<file path="src/rtl/fcvt_f2i_pipe.sv">
// Two-stage pipelined float-to-integer converter (FCVT.W.S / FCVT.WU.S).
// Stage 1 classifies the operand and aligns the significand to an integer
// magnitude plus guard/sticky bits. Stage 2 rounds by the requested mode,
// saturates, applies the sign and raises NV/NX. Both stages sit behind a
// valid/ready handshake and the result is fully registered.
module fcvt_f2i_pipe #(
   parameter int F_EXP     = 8,
   parameter int F_FLAC    = 23,
   parameter int I_WIDTH   = 32,
   parameter int TAG_WIDTH = 5
) (
   input  logic                    CLK,
   input  logic                    RST,
   input  logic                    in_valid,
   output logic                    in_ready,
   input  logic [F_EXP+F_FLAC:0]   in1,
   input  logic                    is_signed,
   input  logic [2:0]              rm,
   input  logic [TAG_WIDTH-1:0]    in_tag,
   output logic                    out_valid,
   input  logic                    out_ready,
   output logic [I_WIDTH-1:0]      out1,
   output logic [TAG_WIDTH-1:0]    out_tag,
   output logic                    invalid,
   output logic                    inexact
);

   localparam int BIAS = 2**(F_EXP-1) - 1;
   // aligned width: I_WIDTH integer bits over F_FLAC+1 fraction bits
   localparam int XW   = I_WIDTH + F_FLAC + 1;

   localparam logic [I_WIDTH-1:0] MAX_S = {1'b0, {(I_WIDTH-1){1'b1}}};
   localparam logic [I_WIDTH-1:0] MIN_S = {1'b1, {(I_WIDTH-1){1'b0}}};
   localparam logic [I_WIDTH-1:0] ALL1  = {I_WIDTH{1'b1}};

   typedef enum logic [2:0] {
      RM_RNE = 3'd0,
      RM_RTZ = 3'd1,
      RM_RDN = 3'd2,
      RM_RUP = 3'd3,
      RM_RMM = 3'd4
   } rm_e;

   // ---------------- stage 1: decode / align ----------------
   logic                     sign_d;
   logic [F_EXP-1:0]         exp_f;
   logic [F_FLAC-1:0]        frac_f;
   logic                     exp_max, nan_d, inf_d, big_d;
   logic signed [31:0]       e_unb;
   logic [31:0]              sh;
   logic [XW-1:0]            x_al;
   logic [I_WIDTH-1:0]       mag_d;
   logic                     g_d, s_d;

   assign sign_d  = in1[F_EXP+F_FLAC];
   assign exp_f   = in1[F_FLAC +: F_EXP];
   assign frac_f  = in1[F_FLAC-1:0];
   assign exp_max = &exp_f;
   assign nan_d   = exp_max & (|frac_f);
   assign inf_d   = exp_max & ~(|frac_f);
   assign e_unb   = $signed(32'(exp_f)) - BIAS;
   assign big_d   = (e_unb >= I_WIDTH);
   // shift so that the binary point lands between x_al[F_FLAC+1] and x_al[F_FLAC]
   assign sh      = e_unb + 32'sd1;

   // Align {1,frac} to integer magnitude, guard and sticky.
   always_comb begin
      // NOTE: every output of a combinational block gets a default first, so
      // no path through the ifs below can leave it unassigned and infer a latch.
      x_al  = '0;
      mag_d = '0;
      g_d   = 1'b0;
      s_d   = 1'b0;
      if (exp_max || big_d) begin
         // NaN, inf or too large: magnitude is irrelevant, saturation decides
      end else if (e_unb < -1) begin
         // below 0.5 (includes zero and every subnormal): only sticky survives
         s_d = |in1[F_EXP+F_FLAC-1:0];
      end else begin
         x_al  = {{I_WIDTH{1'b0}}, 1'b1, frac_f} << sh;
         mag_d = x_al[XW-1 -: I_WIDTH];
         g_d   = x_al[F_FLAC];
         s_d   = |x_al[F_FLAC-1:0];
      end
   end

   logic                  s1_valid, s2_valid, s2_en;
   logic                  s1_sign, s1_nan, s1_inf, s1_big, s1_signed, s1_g, s1_s;
   logic [2:0]            s1_rm;
   logic [TAG_WIDTH-1:0]  s1_tag;
   logic [I_WIDTH-1:0]    s1_mag;

   assign s2_en     = ~s2_valid | out_ready;
   assign in_ready  = ~s1_valid | s2_en;
   assign out_valid = s2_valid;

   // Stage 1 occupancy: refilled (or emptied) whenever it can accept.
   always_ff @(posedge CLK or posedge RST) begin
      // NOTE: sequential state uses non-blocking assignments so every register
      // samples pre-edge values, independent of statement order.
      if (RST)           s1_valid <= 1'b0;
      else if (in_ready) s1_valid <= in_valid;
   end

   // Stage 1 payload, captured on acceptance.
   always_ff @(posedge CLK) begin
      // NOTE: payload registers are qualified by s1_valid, so they need no
      // reset; only the valid bits and the visible outputs are cleared.
      if (in_valid && in_ready) begin
         s1_sign   <= sign_d;
         s1_nan    <= nan_d;
         s1_inf    <= inf_d;
         s1_big    <= big_d;
         s1_signed <= is_signed;
         s1_rm     <= rm;
         s1_tag    <= in_tag;
         s1_mag    <= mag_d;
         s1_g      <= g_d;
         s1_s      <= s_d;
      end
   end

   // ---------------- stage 2: round / saturate ----------------
   logic                inc, exact;
   logic [I_WIDTH:0]    r_mag;
   logic [I_WIDTH-1:0]  res, sat_val;
   logic                nv, nx;

   // Round, range-check and sign the aligned magnitude.
   always_comb begin
      inc = 1'b0;
      case (s1_rm)
         RM_RNE:  inc = s1_g & (s1_s | s1_mag[0]);
         RM_RDN:  inc = s1_sign & (s1_g | s1_s);
         RM_RUP:  inc = ~s1_sign & (s1_g | s1_s);
         RM_RMM:  inc = s1_g;
         default: inc = 1'b0;   // RTZ and reserved encodings
      endcase
      r_mag   = {1'b0, s1_mag} + {{I_WIDTH{1'b0}}, inc};
      exact   = ~(s1_g | s1_s);
      sat_val = s1_signed ? (s1_sign ? MIN_S : MAX_S) : (s1_sign ? '0 : ALL1);
      res     = '0;
      nv      = 1'b0;
      if (s1_nan) begin
         res = s1_signed ? MAX_S : ALL1;
         nv  = 1'b1;
      end else if (s1_inf || s1_big) begin
         res = sat_val;
         nv  = 1'b1;
      end else if (s1_signed) begin
         if ((!s1_sign && r_mag > {1'b0, MAX_S}) || (s1_sign && r_mag > {1'b0, MIN_S})) begin
            res = sat_val;
            nv  = 1'b1;
         end else begin
            res = s1_sign ? ('0 - r_mag[I_WIDTH-1:0]) : r_mag[I_WIDTH-1:0];
         end
      end else begin
         if (s1_sign) begin
            res = '0;
            nv  = |r_mag;
         end else if (r_mag[I_WIDTH]) begin
            res = ALL1;
            nv  = 1'b1;
         end else begin
            res = r_mag[I_WIDTH-1:0];
         end
      end
      nx = ~exact & ~nv;
   end

   // Output register: loads when empty or drained, holds while stalled.
   always_ff @(posedge CLK or posedge RST) begin
      if (RST) begin
         s2_valid <= 1'b0;
         out1     <= '0;
         out_tag  <= '0;
         invalid  <= 1'b0;
         inexact  <= 1'b0;
      end else if (s2_en) begin
         s2_valid <= s1_valid;
         if (s1_valid) begin
            out1    <= res;
            out_tag <= s1_tag;
            invalid <= nv;
            inexact <= nx;
         end
      end
   end

endmodule

</file>
<file path="config.mk">
export PLATFORM = asap7
export DESIGN_NAME = fcvt_f2i_pipe
export DESIGN_NICKNAME = d
export VERILOG_FILES = /design/src/rtl/fcvt_f2i_pipe.sv
export SDC_FILE = /design/constraint.sdc
export NUM_CORES = 1
export LEC_CHECK = 0
export BUFFER_PORTS_ARGS = -buffer_cell BUFx2_ASAP7_75t_R
export CORE_ASPECT_RATIO = 0.8
export CORE_MARGIN = 1
export CORE_UTILIZATION = 55
export CORNER = BC
export CTS_CLUSTER_DIAMETER = 40
export DETAILED_ROUTE_END_ITERATION = 7
export PLACE_DENSITY_LB_ADDON = 0.3
export SYNTH_ARGS = -nofsm -noshare
export SYNTH_HDL_FRONTEND = slang
export SYNTH_SLANG_ARGS = --single-unit
export TNS_END_PERCENT = 5
</file>
<file path="constraint.sdc">
# times in ps, capacitances in fF
create_clock -name CLK -period 320 [get_ports CLK]
set_input_delay 32 -clock CLK [delete_from_list [all_inputs] [get_ports CLK]]
set_output_delay 32 -clock CLK [all_outputs]
set_load 10 [all_outputs]
</file>
# ---- Word-level counts from Yosys, hierarchy flattened
# Index checks and enable logic that the tools add are counted.
dict set report op_classes {
  addsub 4
  bitwise_logic 15
  n_shift 1
  n_mux 19
  eq_ne 3
  reduce_logical 15
  magnitude_cmp 4
}
# cell n
set op_table {}
lappend op_table {{2-to-1 mux 32 bit} 11}
lappend op_table {{<< shifter 24 x 32 -> 56 bit} 1}
lappend op_table {{OR reduction 23 bit} 2}
lappend op_table {{adder 32 x 1 -> 33 bit} 1}
lappend op_table {{greater-than comparator 33 x 31 -> 1 bit (second input constant)} 1}
lappend op_table {{greater-than comparator 33 x 32 -> 1 bit (second input constant)} 1}
lappend op_table {{OR reduction 33 bit} 1}
lappend op_table {{subtractor 1 x 32 -> 32 bit (first input constant)} 1}
lappend op_table {{OR reduction 31 bit} 1}
lappend op_table {{adder 9 x 2 -> 10 bit (second input constant)} 1}
lappend op_table {{greater-or-equal comparator 9 x 7 -> 1 bit (second input constant)} 1}
lappend op_table {{less-than comparator 9 x 1 -> 1 bit (second input constant)} 1}
lappend op_table {{subtractor 8 x 7 -> 9 bit (second input constant)} 1}
lappend op_table {{AND reduction 8 bit} 1}
lappend op_table {{2-to-1 mux 1 bit} 7}
lappend op_table {{AND 1 bit} 6}
lappend op_table {{== test 3 x 2 -> 1 bit (second input constant)} 2}
lappend op_table {{NOT 1 bit} 5}
lappend op_table {{OR 1 bit} 4}
lappend op_table {{case mux 1 bit (4 select lines)} 1}
lappend op_table {{== test 3 bit (second input constant)} 1}
lappend op_table {{logical AND 1 bit} 3}
lappend op_table {{logical NOT 3 bit} 1}
lappend op_table {{logical OR 1 bit} 3}
lappend op_table {{3 further kinds} 3}
dict set report word_totals {
  register_bits 88
  wordCells 77
}

# ---- Logic depth before layout (Yosys ltp)
# Gate-level depths: netlist of run 1.
dict set report depth {
  ltp_word 13
  mapped_depth 14
}

# ---- Worst setup path after synthesis of run 1
# Ideal clock, no wire load.
dict set report synth_path {
  path_type {reg-to-reg}
  from {register s1_s}
  to {register out1[23]}
  path_stages_with_launch 13
  path_slack_ps -50.0
  required_ps 305.1
  path_buffers 2
  arrival_ps 355.1
  path_cell_list {DFFHQNx1 > AND2x2 > OR4x1 > BUFx2 > AO211x2 > OR5x1 > AOI21x1 > AND5x1 > AND4x1 > AO31x2 > BUFx6f > AND4x1 > OA222x2}
}
dict set report synth_via {
  elab_chain_cells 11
}
# element line_no
set synth_rtl {}
lappend synth_rtl {{start: declaration} 88} ;# logic s1_sign, s1_nan, s1_inf, s1_big, s1_signed, s1_g, s1_s;
lappend synth_rtl {{start signal: assignment} 119} ;# s1_s <= s_d;
lappend synth_rtl {{OR 1 bit, on equally long branches} {134, 135, 133}}
lappend synth_rtl {{AND 1 bit, on equally long branches} {135, 133, 134}}
lappend synth_rtl {{case mux 1 bit (4 select lines) *} 132} ;# case (s1_rm)
lappend synth_rtl {{adder 32 x 1 -> 33 bit *} 139} ;# r_mag = {1'b0, s1_mag} + {{I_WIDTH{1'b0}}, inc};
lappend synth_rtl {{greater-than comparator 33 x 31 -> 1 bit / greater-than comparator 33 x 32 -> 1 bit (equally long branches)} 151} ;# if ((!s1_sign && r_mag > {1'b0, MAX_S}) || (s1_sign && r_mag > {1'b0, MIN_S})) begin
lappend synth_rtl {{logical AND 1 bit} 151}
lappend synth_rtl {{logical OR 1 bit} 151}
lappend synth_rtl {{2-to-1 mux 32 bit} 151}
lappend synth_rtl {{2-to-1 mux 32 bit *} 150} ;# end else if (s1_signed) begin
lappend synth_rtl {{2-to-1 mux 32 bit *} 147} ;# end else if (s1_inf || s1_big) begin
lappend synth_rtl {{2-to-1 mux 32 bit *} 144} ;# if (s1_nan) begin
lappend synth_rtl {{end signal: assignment} 182} ;# out1 <= res;
lappend synth_rtl {{end: declaration} 22} ;# output logic [I_WIDTH-1:0] out1,
# Every way passes the cells marked *; elsewhere a longest branch is shown, timed or not.
# A chain may end at the register's enable or synchronous reset.

# ---- Worst setup path after layout of run 1
dict set report layout_path {
  from {register s1_mag[10]}
  to {register out1[23]}
}
dict set report layout_via {
  elab_chain_cells 8
}
# element line_no
set layout_rtl {}
lappend layout_rtl {{start: declaration} 91} ;# logic [I_WIDTH-1:0] s1_mag;
lappend layout_rtl {{start signal: assignment} 117} ;# s1_mag <= mag_d;
lappend layout_rtl {{adder 32 x 1 -> 33 bit *} 139}
lappend layout_rtl {{greater-than comparator 33 x 31 -> 1 bit / greater-than comparator 33 x 32 -> 1 bit (equally long branches)} 151}
lappend layout_rtl {{logical AND 1 bit} 151}
lappend layout_rtl {{logical OR 1 bit} 151}
lappend layout_rtl {{2-to-1 mux 32 bit} 151}
lappend layout_rtl {{2-to-1 mux 32 bit *} 150}
lappend layout_rtl {{2-to-1 mux 32 bit *} 147}
lappend layout_rtl {{2-to-1 mux 32 bit *} 144}
# Marks and branches as above.

==> results of run 1 <==
-- metrics by stage --
| stage | hold slack [ps] | setup TNS, ps |
|---|---|---|
| 4_1_cts | 0.4846 | -512.6 |
| 3_3_place_gp | 38.88 | -367.7 |
| 5_1_grt | 0.05106 | -899.7 |
| 2_1_floorplan | 27.66 | -1172 |
| 3_5_place_dp | 38.55 | -512.7 |
| 6_report | 1.922 | -723.5 |
-- power groups by stage --
stage	Clock, mW	Sequential (mW)	Combinational [mW]
floorplan	0	0.563	0.903
global route	0.274	0.554	1.18
global placement	0	0.564	1.12
finish	0.260	0.551	1.15
detailed placement	0	0.565	1.13
CTS	0.261	0.551	1.13
-- kinds of logic after synthesis --
| kind of cell | share of synthesized area, % |
|---|---|
| buffers and inverters | 8.879 |
| xor gates and xnor gates | 6.629 |
| AOI/OAI and AO/OA | 33.57 |
| and+or+nand+nor | 28.44 |
| adders and majority gates | 0.1003 |
| other | 0.03342 |
| DFF | 22.35 |
-- layout make-up --
class	count	area (um2)
clock buffer	11	1.225
tie	41	1.793
clock inverter	5	0.4811
sequential	88	29.26
inverter	119	5.205
fill	1288	77.89
timing repair buffer	271	22.99
tap	100	2.916
multi-input combinational	836	90.06
-- routing by layer --
metal | up-vias | track usage, %
M7 | - | 0
M4 | 82 | 5.070
M3 | 1081 | 25.15
M1 | 4488 | -
M5 | 2 | 1.689
M2 | 6304 | 32.98
M6 | 0 | 0
-- critical path: stages, from the launching register on --
cell and delay [ps]:
DFFHQNx1 46, OR3x1 27, OR4x1 29, OR4x1 36, OR3x1 27, XNOR2x2 23
AND5x2 30, AND4x1 28, AO31x2 22, BUFx6f 17, AND4x1 22, OA222x2 25
-- state kept, by name, summed over array words and instances, names as in the netlist --
register	count
inexact	1
invalid	1
out1	32
out_tag	5
out_valid	1
s1_big	1
s1_g	1
s1_inf	1
s1_mag	32
s1_nan	1
s1_rm	3
s1_s	1
s1_sign	1
s1_signed	1
s1_tag	5
s1_valid	1
-- how the worst min path moves through the flow --
stage	startpoint	endpoint	slack, ps	cells after the start
2_1_floorplan	out_ready	out_valid$_DFFE_PP0P_	28	1
5_1_grt	rm[0]	s1_rm[0]$_DFFE_PP_	0.05	3
6_report	in1[31]	s1_sign$_DFFE_PP_	2	3
3_3_place_gp	invalid$_DFFE_PP0P_	invalid$_DFFE_PP0P_	39	1
4_1_cts	rm[2]	s1_rm[2]$_DFFE_PP_	0.5	3
3_5_place_dp	invalid$_DFFE_PP0P_	invalid$_DFFE_PP0P_	39	1
-- what timing repair did --
| action | in CTS | in global routing |
|---|---|---|
| setup buffers | 7 | 4 |
| setup endpoints to repair | 33 | 34 |
| gates resized for setup | 3 | 5 |
| hold buffers | 8 | 3 |
| gates cloned | 0 | 1 |
| hold endpoints to repair | 7 | 3 |
| pin swaps | 31 | 15 |
-- cell usage in the layout, fill, tap and decap left out, drive strengths merged, types with 14 or more instances in the layout --
| master | instances |
|---|---|
| BUF | 282 |
| AO21 | 133 |
| INV | 124 |
| NAND2 | 86 |
| AND2 | 67 |
| OA211 | 63 |
| OA21 | 51 |
| OR3 | 48 |
| DFFHQN | 47 |
| AND3 | 46 |
| XNOR2 | 44 |
| NOR2 | 41 |
| DFFASRHQN | 41 |
| TIEHI | 41 |
| OR2 | 31 |
| AOI21 | 28 |
| OR4 | 27 |
| AO221 | 20 |
| AND4 | 19 |
| OAI21 | 14 |
| AO32 | 14 |
==> impl_metrics.py, run 1 <==
metrics = {
    "floorplanning": {
        "coreArea_um2": 231.8,
        "dieWidth_um": 19.25,
        "floorplan.die_area_um2": 304.0,
        "rows": 50,
        "boundaryPins": 86,
        "die_y_um": 15.80,
        "initial_core_util_pct": 56.45,
    },
    "setup_path": {
        "worstPathArrival_ps": 385,
        "cp-end-kind": "flop",
        "rr_startpoint": "s1_mag[10]$_SDFFCE_PP0P_",
        "reg2regPathDepth": 11,
        "setup.worst_path.start": "s1_mag[10]$_SDFFCE_PP0P_",
        "endpoint": "out1[23]$_DFFE_PP0P_",
        "setup.worst_path.start_class": "flop",
        "rrSetupSlack_ps": -28,
        "crit_path_max_fanout": 9,
        "r2r-end": "out1[23]$_DFFE_PP0P_",
        "worstSetupPathType": "flop to flop",
        "cp.required_ps": 357,
    },
    "detailed_routing": {
        "drc": 0,
        "wl_m2_mm": 1.212,
        "dr.pass1.iters": 4,
        "drtIter0Drc": 363,
        "routed_wl_mm": 3.370,
        "vias": 11960,
        "wl_per_cell_um": 2.291,
        "vias_per_cell": 8.128,
        "ant_nets": 0,
        "dr_wl_m3_mm": 1.516,
        "wl_m4_um": 582,
    },
    "placed_design": {
        "dp.cells": 1432,
        "hpwlAfterDp_mm": 2.707,
        "preCtsSetupSlack_ps": -24.33,
        "port_buffers": 85,
        "dpl-instance-area_um2": 150.2,
        "gp_congestion": 0.6168,
    },
    "yosys": {
        "synth.avg_cell_area_um2": 0.1159,
        "synth-seq-cells": 88,
        "post-synth-top-area-cell": "DFFASRHQNx1",
        "async_flop_share_pct": 46.59,
        "ys_seq_area_share_pct": 22.35,
        "synth_commonest_cells": "AO21x1 (133), INVx1 (119), NAND2x1 (86)",
        "netlist_instances": 1129,
        "synth_top_flop_cell": "DFFHQNx1",
        "yosysMostFrequentCell": "AO21x1",
        "synth.area.top_cells": "DFFASRHQNx1 (12%), DFFHQNx1 (10%), AO21x1 (8.9%)",
        "synthDominantCellAreaShare_pct": 11.88,
        "syn_area_um2": 130.9,
        "synth.yosys.warnings": 1,
        "synth.distinct_cells": 43,
    },
    "sta": {
        "slew_headroom_pct": 60.65,
        "period_share_pct": 108.9,
        "slew_viol_final": 0,
        "finalHoldViolations": 0,
        "setup_ws_ps": -28.34,
        "worst_pin_slew_ps": 125.9,
        "finalSetupViolCount": 34,
        "max_freq_mhz": 2871,
        "min_period_ps": 348.3,
        "rsz0062_at_grt": "yes",
        "fin_skew_ps": 4.058,
    },
    "clocking": {
        "clockRootBuffer": "BUFx4",
        "cts_tree": "built",
        "cts_buffer_depth": 2,
        "cts.sinks": 88,
        "cts_buffers": 9,
        "path_clk_slew_ps": 22,
        "clock_latency_ps": 51,
        "htreeDepth": 3,
    },
    "power": {
        "swShare_pct": 43.36,
        "power_density_nw_per_um2": 12720,
        "power.leakage_nw": 103.8,
        "ir_worst_vdd_mv": 4.204,
        "p_seq_share_pct": 28.2,
        "p_clk_share_pct": 13.3,
        "p_switching_mw": 0.8488,
        "internal-power_mw": 1.109,
        "power_mw": 1.958,
        "p_comb_share_pct": 58.6,
    },
    "worst_hold_path": {
        "hold_class": "input pin to flop",
    },
    "global_routing": {
        "grt_pass1_wl_mm": 5.206,
        "grt_pass1_vias": 10400,
        "grt_max_degree": 46,
        "track_usage_pct": 13.31,
        "gr-total-overflow": 0,
    },
    "status": {
        "violations": "negative setup slack",
        "status": "finished, violations left",
    },
    "finish": {
        "drive_above_1_share_pct": 43.18,
        "final_area_um2": 153.9,
        "post-route-util_pct": 66.40,
        "syn_to_final_growth_pct": 17.63,
        "layoutNonFillerInstCount": 1471,
        "diodes": 0,
        "fin_nets": 1411,
    },
    "job": {
        "maxCapViolCount": 0,
    },
}
Power figures use the tool's default switching activity.
==> run 2: changes to the inputs <==
--- a/config.mk
+++ b/config.mk
@@ -5,10 +5,11 @@
 export SDC_FILE = /design/constraint.sdc
 export NUM_CORES = 1
 export LEC_CHECK = 0
-export BUFFER_PORTS_ARGS = -buffer_cell BUFx2_ASAP7_75t_R
+export BUFFER_PORTS_ARGS = -buffer_cell BUFx3_ASAP7_75t_R
+export CAP_MARGIN = 20
 export CORE_ASPECT_RATIO = 0.8
 export CORE_MARGIN = 1
-export CORE_UTILIZATION = 55
+export CORE_UTILIZATION = 56
 export CORNER = BC
 export CTS_CLUSTER_DIAMETER = 40
 export DETAILED_ROUTE_END_ITERATION = 7
==> run 2 against run 1 <==
The flow still finishes with violations (negative setup slack). Worst setup slack improved by 0.72 ps. Register-to-register slack about the same. Hold slack got worse by 0.64 ps. Combinational power increased by 3%. Critical path depth increased by 1. Non-clock buffer count unchanged. Final area increased by 0.89%. Wire length increased by 0.62%. Clock skew increased by 0.52 ps.
==> impl_metrics.py, run 2 (synthesized netlist as in run 1, its figures left out) <==
metrics = {
    "status": {
        "status": "finished, violations left",
        "violations": "negative setup slack",
    },
    "floorplanning": {
        "rows": 50,
        "initial_core_util_pct": 56.81,
        "dieWidth_um": 19.09,
        "floorplan.die_area_um2": 299.2,
        "die_y_um": 15.67,
        "boundaryPins": 86,
        "coreArea_um2": 230.4,
    },
    "detailed_routing": {
        "drtIter0Drc": 358,
        "vias_per_cell": 8.118,
        "drc": 0,
        "routed_wl_mm": 3.391,
        "wl_per_cell_um": 2.305,
        "ant_nets": 0,
        "vias": 11940,
        "dr.pass1.iters": 4,
    },
    "setup_path": {
        "worstPathArrival_ps": 385,
        "crit_family": "simple AND/OR/NAND/NOR gates",
        "setup.worst_path.start": "s1_mag[10]$_SDFFCE_PP0P_",
        "rr_startpoint": "s1_mag[10]$_SDFFCE_PP0P_",
        "cp.required_ps": 357,
        "cp-end-kind": "flop",
        "path_cells": "OR4x1 > OR3x2 > OR5x1 > OR3x1 > AOI22x1 > AND5x2 > AND4x1 > AO31x2 > BUFx6f > BUFx6f > AO21x1 > OA211x2",
        "crit_path_max_fanout": 8,
        "setup.worst_path.start_class": "flop",
        "cpPeakStageDelay_ps": 46,
        "critPathBufInv": 2,
        "slowest_stage": "DFFHQNx1",
        "path_common_cell": "BUFx6f",
        "worstSetupPathType": "flop to flop",
    },
    "power": {
        "p_switching_mw": 0.8508,
        "p_seq_share_pct": 27.8,
        "internal-power_mw": 1.133,
        "swShare_pct": 42.89,
        "power_mw": 1.984,
        "p_comb_share_pct": 60.1,
        "p_clk_share_pct": 12.1,
        "power_density_nw_per_um2": 12770,
        "power.leakage_nw": 105.1,
        "ir_worst_vdd_mv": 5.078,
    },
    "clocking": {
        "clockRootBuffer": "BUFx4",
        "path_clk_slew_ps": 22,
        "cts_buffer_depth": 2,
        "cts.sinks": 88,
        "cts_buffers": 9,
        "htreeDepth": 3,
        "cts_tree": "built",
        "clock_latency_ps": 51,
    },
    "sta": {
        "min_period_ps": 347.6,
        "finalHoldViolations": 0,
        "worst_pin_slew_ps": 132.7,
        "period_share_pct": 108.6,
        "slew_viol_final": 0,
        "finalSetupViolCount": 33,
        "slew_headroom_pct": 58.52,
        "fin_skew_ps": 4.580,
        "setup_ws_ps": -27.62,
        "rsz0062_at_grt": "yes",
        "max_freq_mhz": 2877,
    },
    "global_routing": {
        "grt_max_degree": 46,
        "track_usage_pct": 13.57,
        "grt_pass1_wl_mm": 5.233,
        "gr-total-overflow": 0,
        "grt_pass1_vias": 10500,
    },
    "placed_design": {
        "port_buffers": 85,
        "hpwlAfterDp_mm": 2.706,
        "gp_congestion": 0.6202,
    },
    "finish": {
        "final_common_cell": "BUFx3",
        "diodes": 0,
        "final_cell_mix": "BUFx3 (242), AO21x1 (132), INVx1 (119)",
        "biggestRegsByFlops": "out1: 32 flops, s1_mag: 32 flops",
        "drive_above_1_share_pct": 43.25,
        "syn_to_final_growth_pct": 18.67,
        "post-route-util_pct": 67.42,
        "fin_nets": 1411,
    },
    "worst_hold_path": {
        "hold_class": "input pin to async pin",
    },
    "job": {
        "maxCapViolCount": 0,
    },
}
run 2: final timing paths:
kind,endpoint,slack (ps),cells past startpoint
worst max-delay path,out1[15]$_DFFE_PP0P_,-28,12
worst min-delay path,out1[30]$_DFFE_PP0P_,1,3
worst max register to register,out1[15]$_DFFE_PP0P_,-28,12
worst min register to register,out1[31]$_DFFE_PP0P_,40,1
max in group asynchronous,out1[3]$_DFFE_PP0P_,284,3
min in group CLK,s1_tag[1]$_DFFE_PP_,2,3
run 2: area by class of cell:
class | instances | area (um2)
tie | 41 | 1.793
sequential | 88 | 29.26
multi-input combinational | 836 | 90.24
clock buffer | 11 | 1.108
clock inverter | 5 | 0.4082
fill | 1193 | 75.06
tap | 100 | 2.916
timing repair buffer | 271 | 24.38
inverter | 119 | 5.205
run 2: layer usage:
metal | vias up | global-route usage (%) | part of all wire [%] | routed length, um
M5 | 0 | 1.715 | 1.8 | 62
M1 | 4488 | - | - | -
M2 | 6312 | 33.21 | 36 | 1204
M6 | 0 | 0 | 0 | 0
M4 | 75 | 5.479 | 17 | 591
M3 | 1066 | 25.72 | 45 | 1532
M7 | - | 0 | 0 | 0
run 2: power by group through the flow:
stage | sequential (mW) | clock (mW) | combinational, mW
after global routing | 0.555 | 0.253 | 1.23
after floorplan | 0.563 | 0 | 0.903
after global placement | 0.564 | 0 | 1.15
after detailed placement | 0.566 | 0 | 1.16
final | 0.551 | 0.240 | 1.19
after CTS | 0.552 | 0.240 | 1.18
run 2: timing repair:
action	4_1_cts	5_1_grt
hold endpoints to repair	11	2
endpoints found under the setup margin	33	34
hold buffers	12	2
gates cloned	0	0
pin swaps	36	24
gates resized for setup	9	3
setup buffers	6	3
run 2: stage by stage:
step	cell area (um2)	TNS [ps]	setup WS, ps	hold WS [ps]	std cells
final	155.3	-685.1	-27.62	1.283	1471
after floorplan	132.7	-1172	-45.04	27.66	1169
after global routing	155.3	-842.0	-33.06	0.3017	1471
after CTS	154.8	-366.7	-18.71	0.9793	1466
after global placement	151.5	-411.5	-23.38	39.45	1432
after detailed placement	151.5	-515.8	-27.00	39.98	1432
run 2: worst register-to-register path, stage by stage, from the launching register on:
cell	delay, ps
DFFHQNx1	46
OR4x1	32
OR3x2	31
OR5x1	36
OR3x1	27
AOI22x1	16
AND5x2	31
AND4x1	29
AO31x2	24
BUFx6f	17
BUFx6f	15
AO21x1	14
OA211x2	19
==> run 3: changes to the inputs <==
--- a/config.mk
+++ b/config.mk
@@ -9,7 +9,7 @@
 export CAP_MARGIN = 20
 export CORE_ASPECT_RATIO = 0.8
 export CORE_MARGIN = 1
-export CORE_UTILIZATION = 56
+export CORE_UTILIZATION = 30
 export CORNER = BC
 export CTS_CLUSTER_DIAMETER = 40
 export DETAILED_ROUTE_END_ITERATION = 7
==> run 3 against run 2 <==
The run still ends with negative setup slack unresolved. Sequential power rose by 0.7%. Hold slack improved by 4.6 ps. Non-clock buffer count fell by 4. Combinational power barely moved. Global-route usage fell by 5.2 points. Via count fell by 1.5%. Core utilization fell by 31 points. Critical endpoint is now out1[23]$_DFFE_PP0P_.
==> impl_metrics.py, run 3 (synthesized netlist as in run 1, its figures left out) <==
metrics = {
    "power": {
        "ir_worst_vdd_mv": 4.468,
        "power.leakage_nw": 106.5,
        "p_clk_share_pct": 17.4,
        "swShare_pct": 40.83,
        "p_seq_share_pct": 26.3,
        "p_switching_mw": 0.8608,
        "p_comb_share_pct": 56.3,
        "power_density_nw_per_um2": 13380,
        "internal-power_mw": 1.247,
    },
    "detailed_routing": {
        "drc": 0,
        "drtIter0Drc": 285,
        "wl_m4_um": 339,
        "dr.pass1.iters": 4,
        "wl_per_cell_um": 2.442,
        "vias_per_cell": 7.822,
        "vias": 11760,
        "dr_wl_m3_mm": 1.681,
        "routed_wl_mm": 3.670,
        "ant_nets": 0,
        "top_layer_used": "M5",
        "wl_m2_mm": 1.568,
    },
    "floorplanning": {
        "floorplan.die_area_um2": 524.3,
        "rows": 68,
        "die_y_um": 20.68,
        "dieWidth_um": 25.35,
        "initial_core_util_pct": 30.63,
        "coreArea_um2": 427.3,
        "boundaryPins": 86,
    },
    "sta": {
        "min_period_ps": 345.7,
        "period_share_pct": 108.0,
        "max_freq_mhz": 2893,
        "setup_ws_ps": -25.67,
        "finalSetupViolCount": 34,
        "slew_viol_final": 0,
        "finalHoldViolations": 0,
        "slew_headroom_pct": 58.93,
        "whs_ps": 5.908,
        "rsz0062_at_grt": "yes",
        "fin_skew_ps": 4.373,
        "worst_pin_slew_ps": 131.4,
    },
    "global_routing": {
        "grt_pass1_wl_mm": 5.566,
        "grt_max_degree": 46,
        "track_usage_pct": 8.330,
        "grt_pass1_vias": 10380,
        "gr-total-overflow": 0,
    },
    "setup_path": {
        "cp.required_ps": 351,
        "worstPathArrival_ps": 376,
        "worstSetupPathType": "flop to flop",
        "setup.worst_path.start_class": "flop",
        "crit_path_max_fanout": 6,
        "cp-end-kind": "flop",
    },
    "finish": {
        "layoutNonFillerInstCount": 1503,
        "final_common_cell": "BUFx3",
        "fin_nets": 1407,
        "syn_to_final_growth_pct": 20.38,
        "drive_above_1_share_pct": 43.09,
        "diodes": 0,
        "biggestRegsByFlops": "out1: 32 flops, s1_mag: 32 flops",
        "final_cell_mix": "BUFx3 (246), AO21x1 (132), INVx1 (119)",
    },
    "placed_design": {
        "dp.cells": 1467,
        "gp_congestion": 0.6033,
        "port_buffers": 85,
        "hpwlAfterDp_mm": 2.953,
    },
    "job": {
        "maxCapViolCount": 0,
    },
    "clocking": {
        "cts_tree": "built",
        "cts_buffers": 9,
        "cts.sinks": 88,
        "cts_buffer_depth": 2,
        "path_clk_slew_ps": 17,
        "clock_latency_ps": 46,
        "htreeDepth": 3,
        "clockRootBuffer": "BUFx8",
    },
    "status": {
        "violations": "negative setup slack",
        "status": "finished, violations left",
    },
    "worst_hold_path": {
        "hold_class": "input pin to flop",
    },
}
## run 3: final cells by class
type	instances	area (um2)
Fill cell	2173	269.8
Multi-Input combinational cell	836	90.40
Sequential cell	88	29.26
Timing Repair Buffer	267	24.00
Inverter	119	5.205
Tap cell	136	3.966
Clock buffer	12	2.318
Tie cell	41	1.793
Clock inverter	4	0.5978
## run 3: power groups by stage
stage	combinational (mW)	sequential (mW)	clock [mW]
floorplan	0.903	0.563	0
global placement	1.17	0.565	0
detailed placement	1.17	0.565	0
CTS	1.18	0.555	0.374
global route	1.23	0.559	0.386
finish	1.19	0.555	0.367
## run 3: repair_timing
item	4_1_cts	5_1_grt
pin swaps	27	12
hold buffers	7	1
gates cloned	2	0
gates resized for setup	7	2
endpoints found under the setup margin	34	34
setup buffers	7	3
endpoints found under the hold margin	7	1
## run 3: worst paths after layout
path                                     start                endpoint  slack (ps)  cells after the start
setup / recovery            s1_rm[0]$_DFFE_PP_    out1[23]$_DFFE_PP0P_         -26                     12
hold / removal                         in1[31]       s1_sign$_DFFE_PP_           6                      3
setup reg to reg            s1_rm[0]$_DFFE_PP_    out1[23]$_DFFE_PP0P_         -26                     12
hold reg to reg            invalid$_DFFE_PP0P_     invalid$_DFFE_PP0P_          38                      1
max in group asynchronous                  RST  out_tag[3]$_DFFE_PP0P_         273                      3
min in group asynchronous                  RST    out1[27]$_DFFE_PP0P_           8                      3
## run 3: worst max-delay path, cell delays in order, from the launching register on
cell      delay, ps
DFFHQNx1         46
BUFx3            19
XOR2x2           23
AND4x2           29
OAI21x1          14
OR4x1            28
XNOR2x2          23
AND5x2           32
AND4x1           27
AO31x2           24
BUFx6f           17
AND4x1           21
OA222x2          25
## run 3: metrics by stage
step	util (%)	area [um2]	setup TNS [ps]	power, mW	setup slack [ps]
after floorplan	-	132.7	-1172	1.467	-45.04
final	36.87	157.5	-658.9	2.108	-25.67
after CTS	36.74	157.0	-549.3	2.109	-22.15
after global placement	35.69	152.5	-489.4	1.731	-24.47
after detailed placement	35.69	152.5	-587.3	1.732	-28.15
after global routing	36.87	157.5	-768.4	2.171	-28.81
## run 3: per-layer routing
layer / global-route usage, % / vias up
M7: 0 / -
M6: 0 / 0
M5: 1.562 / 0
M4: 1.818 / 90
M3: 15.60 / 723
M2: 21.54 / 6464
M1: - / 4480
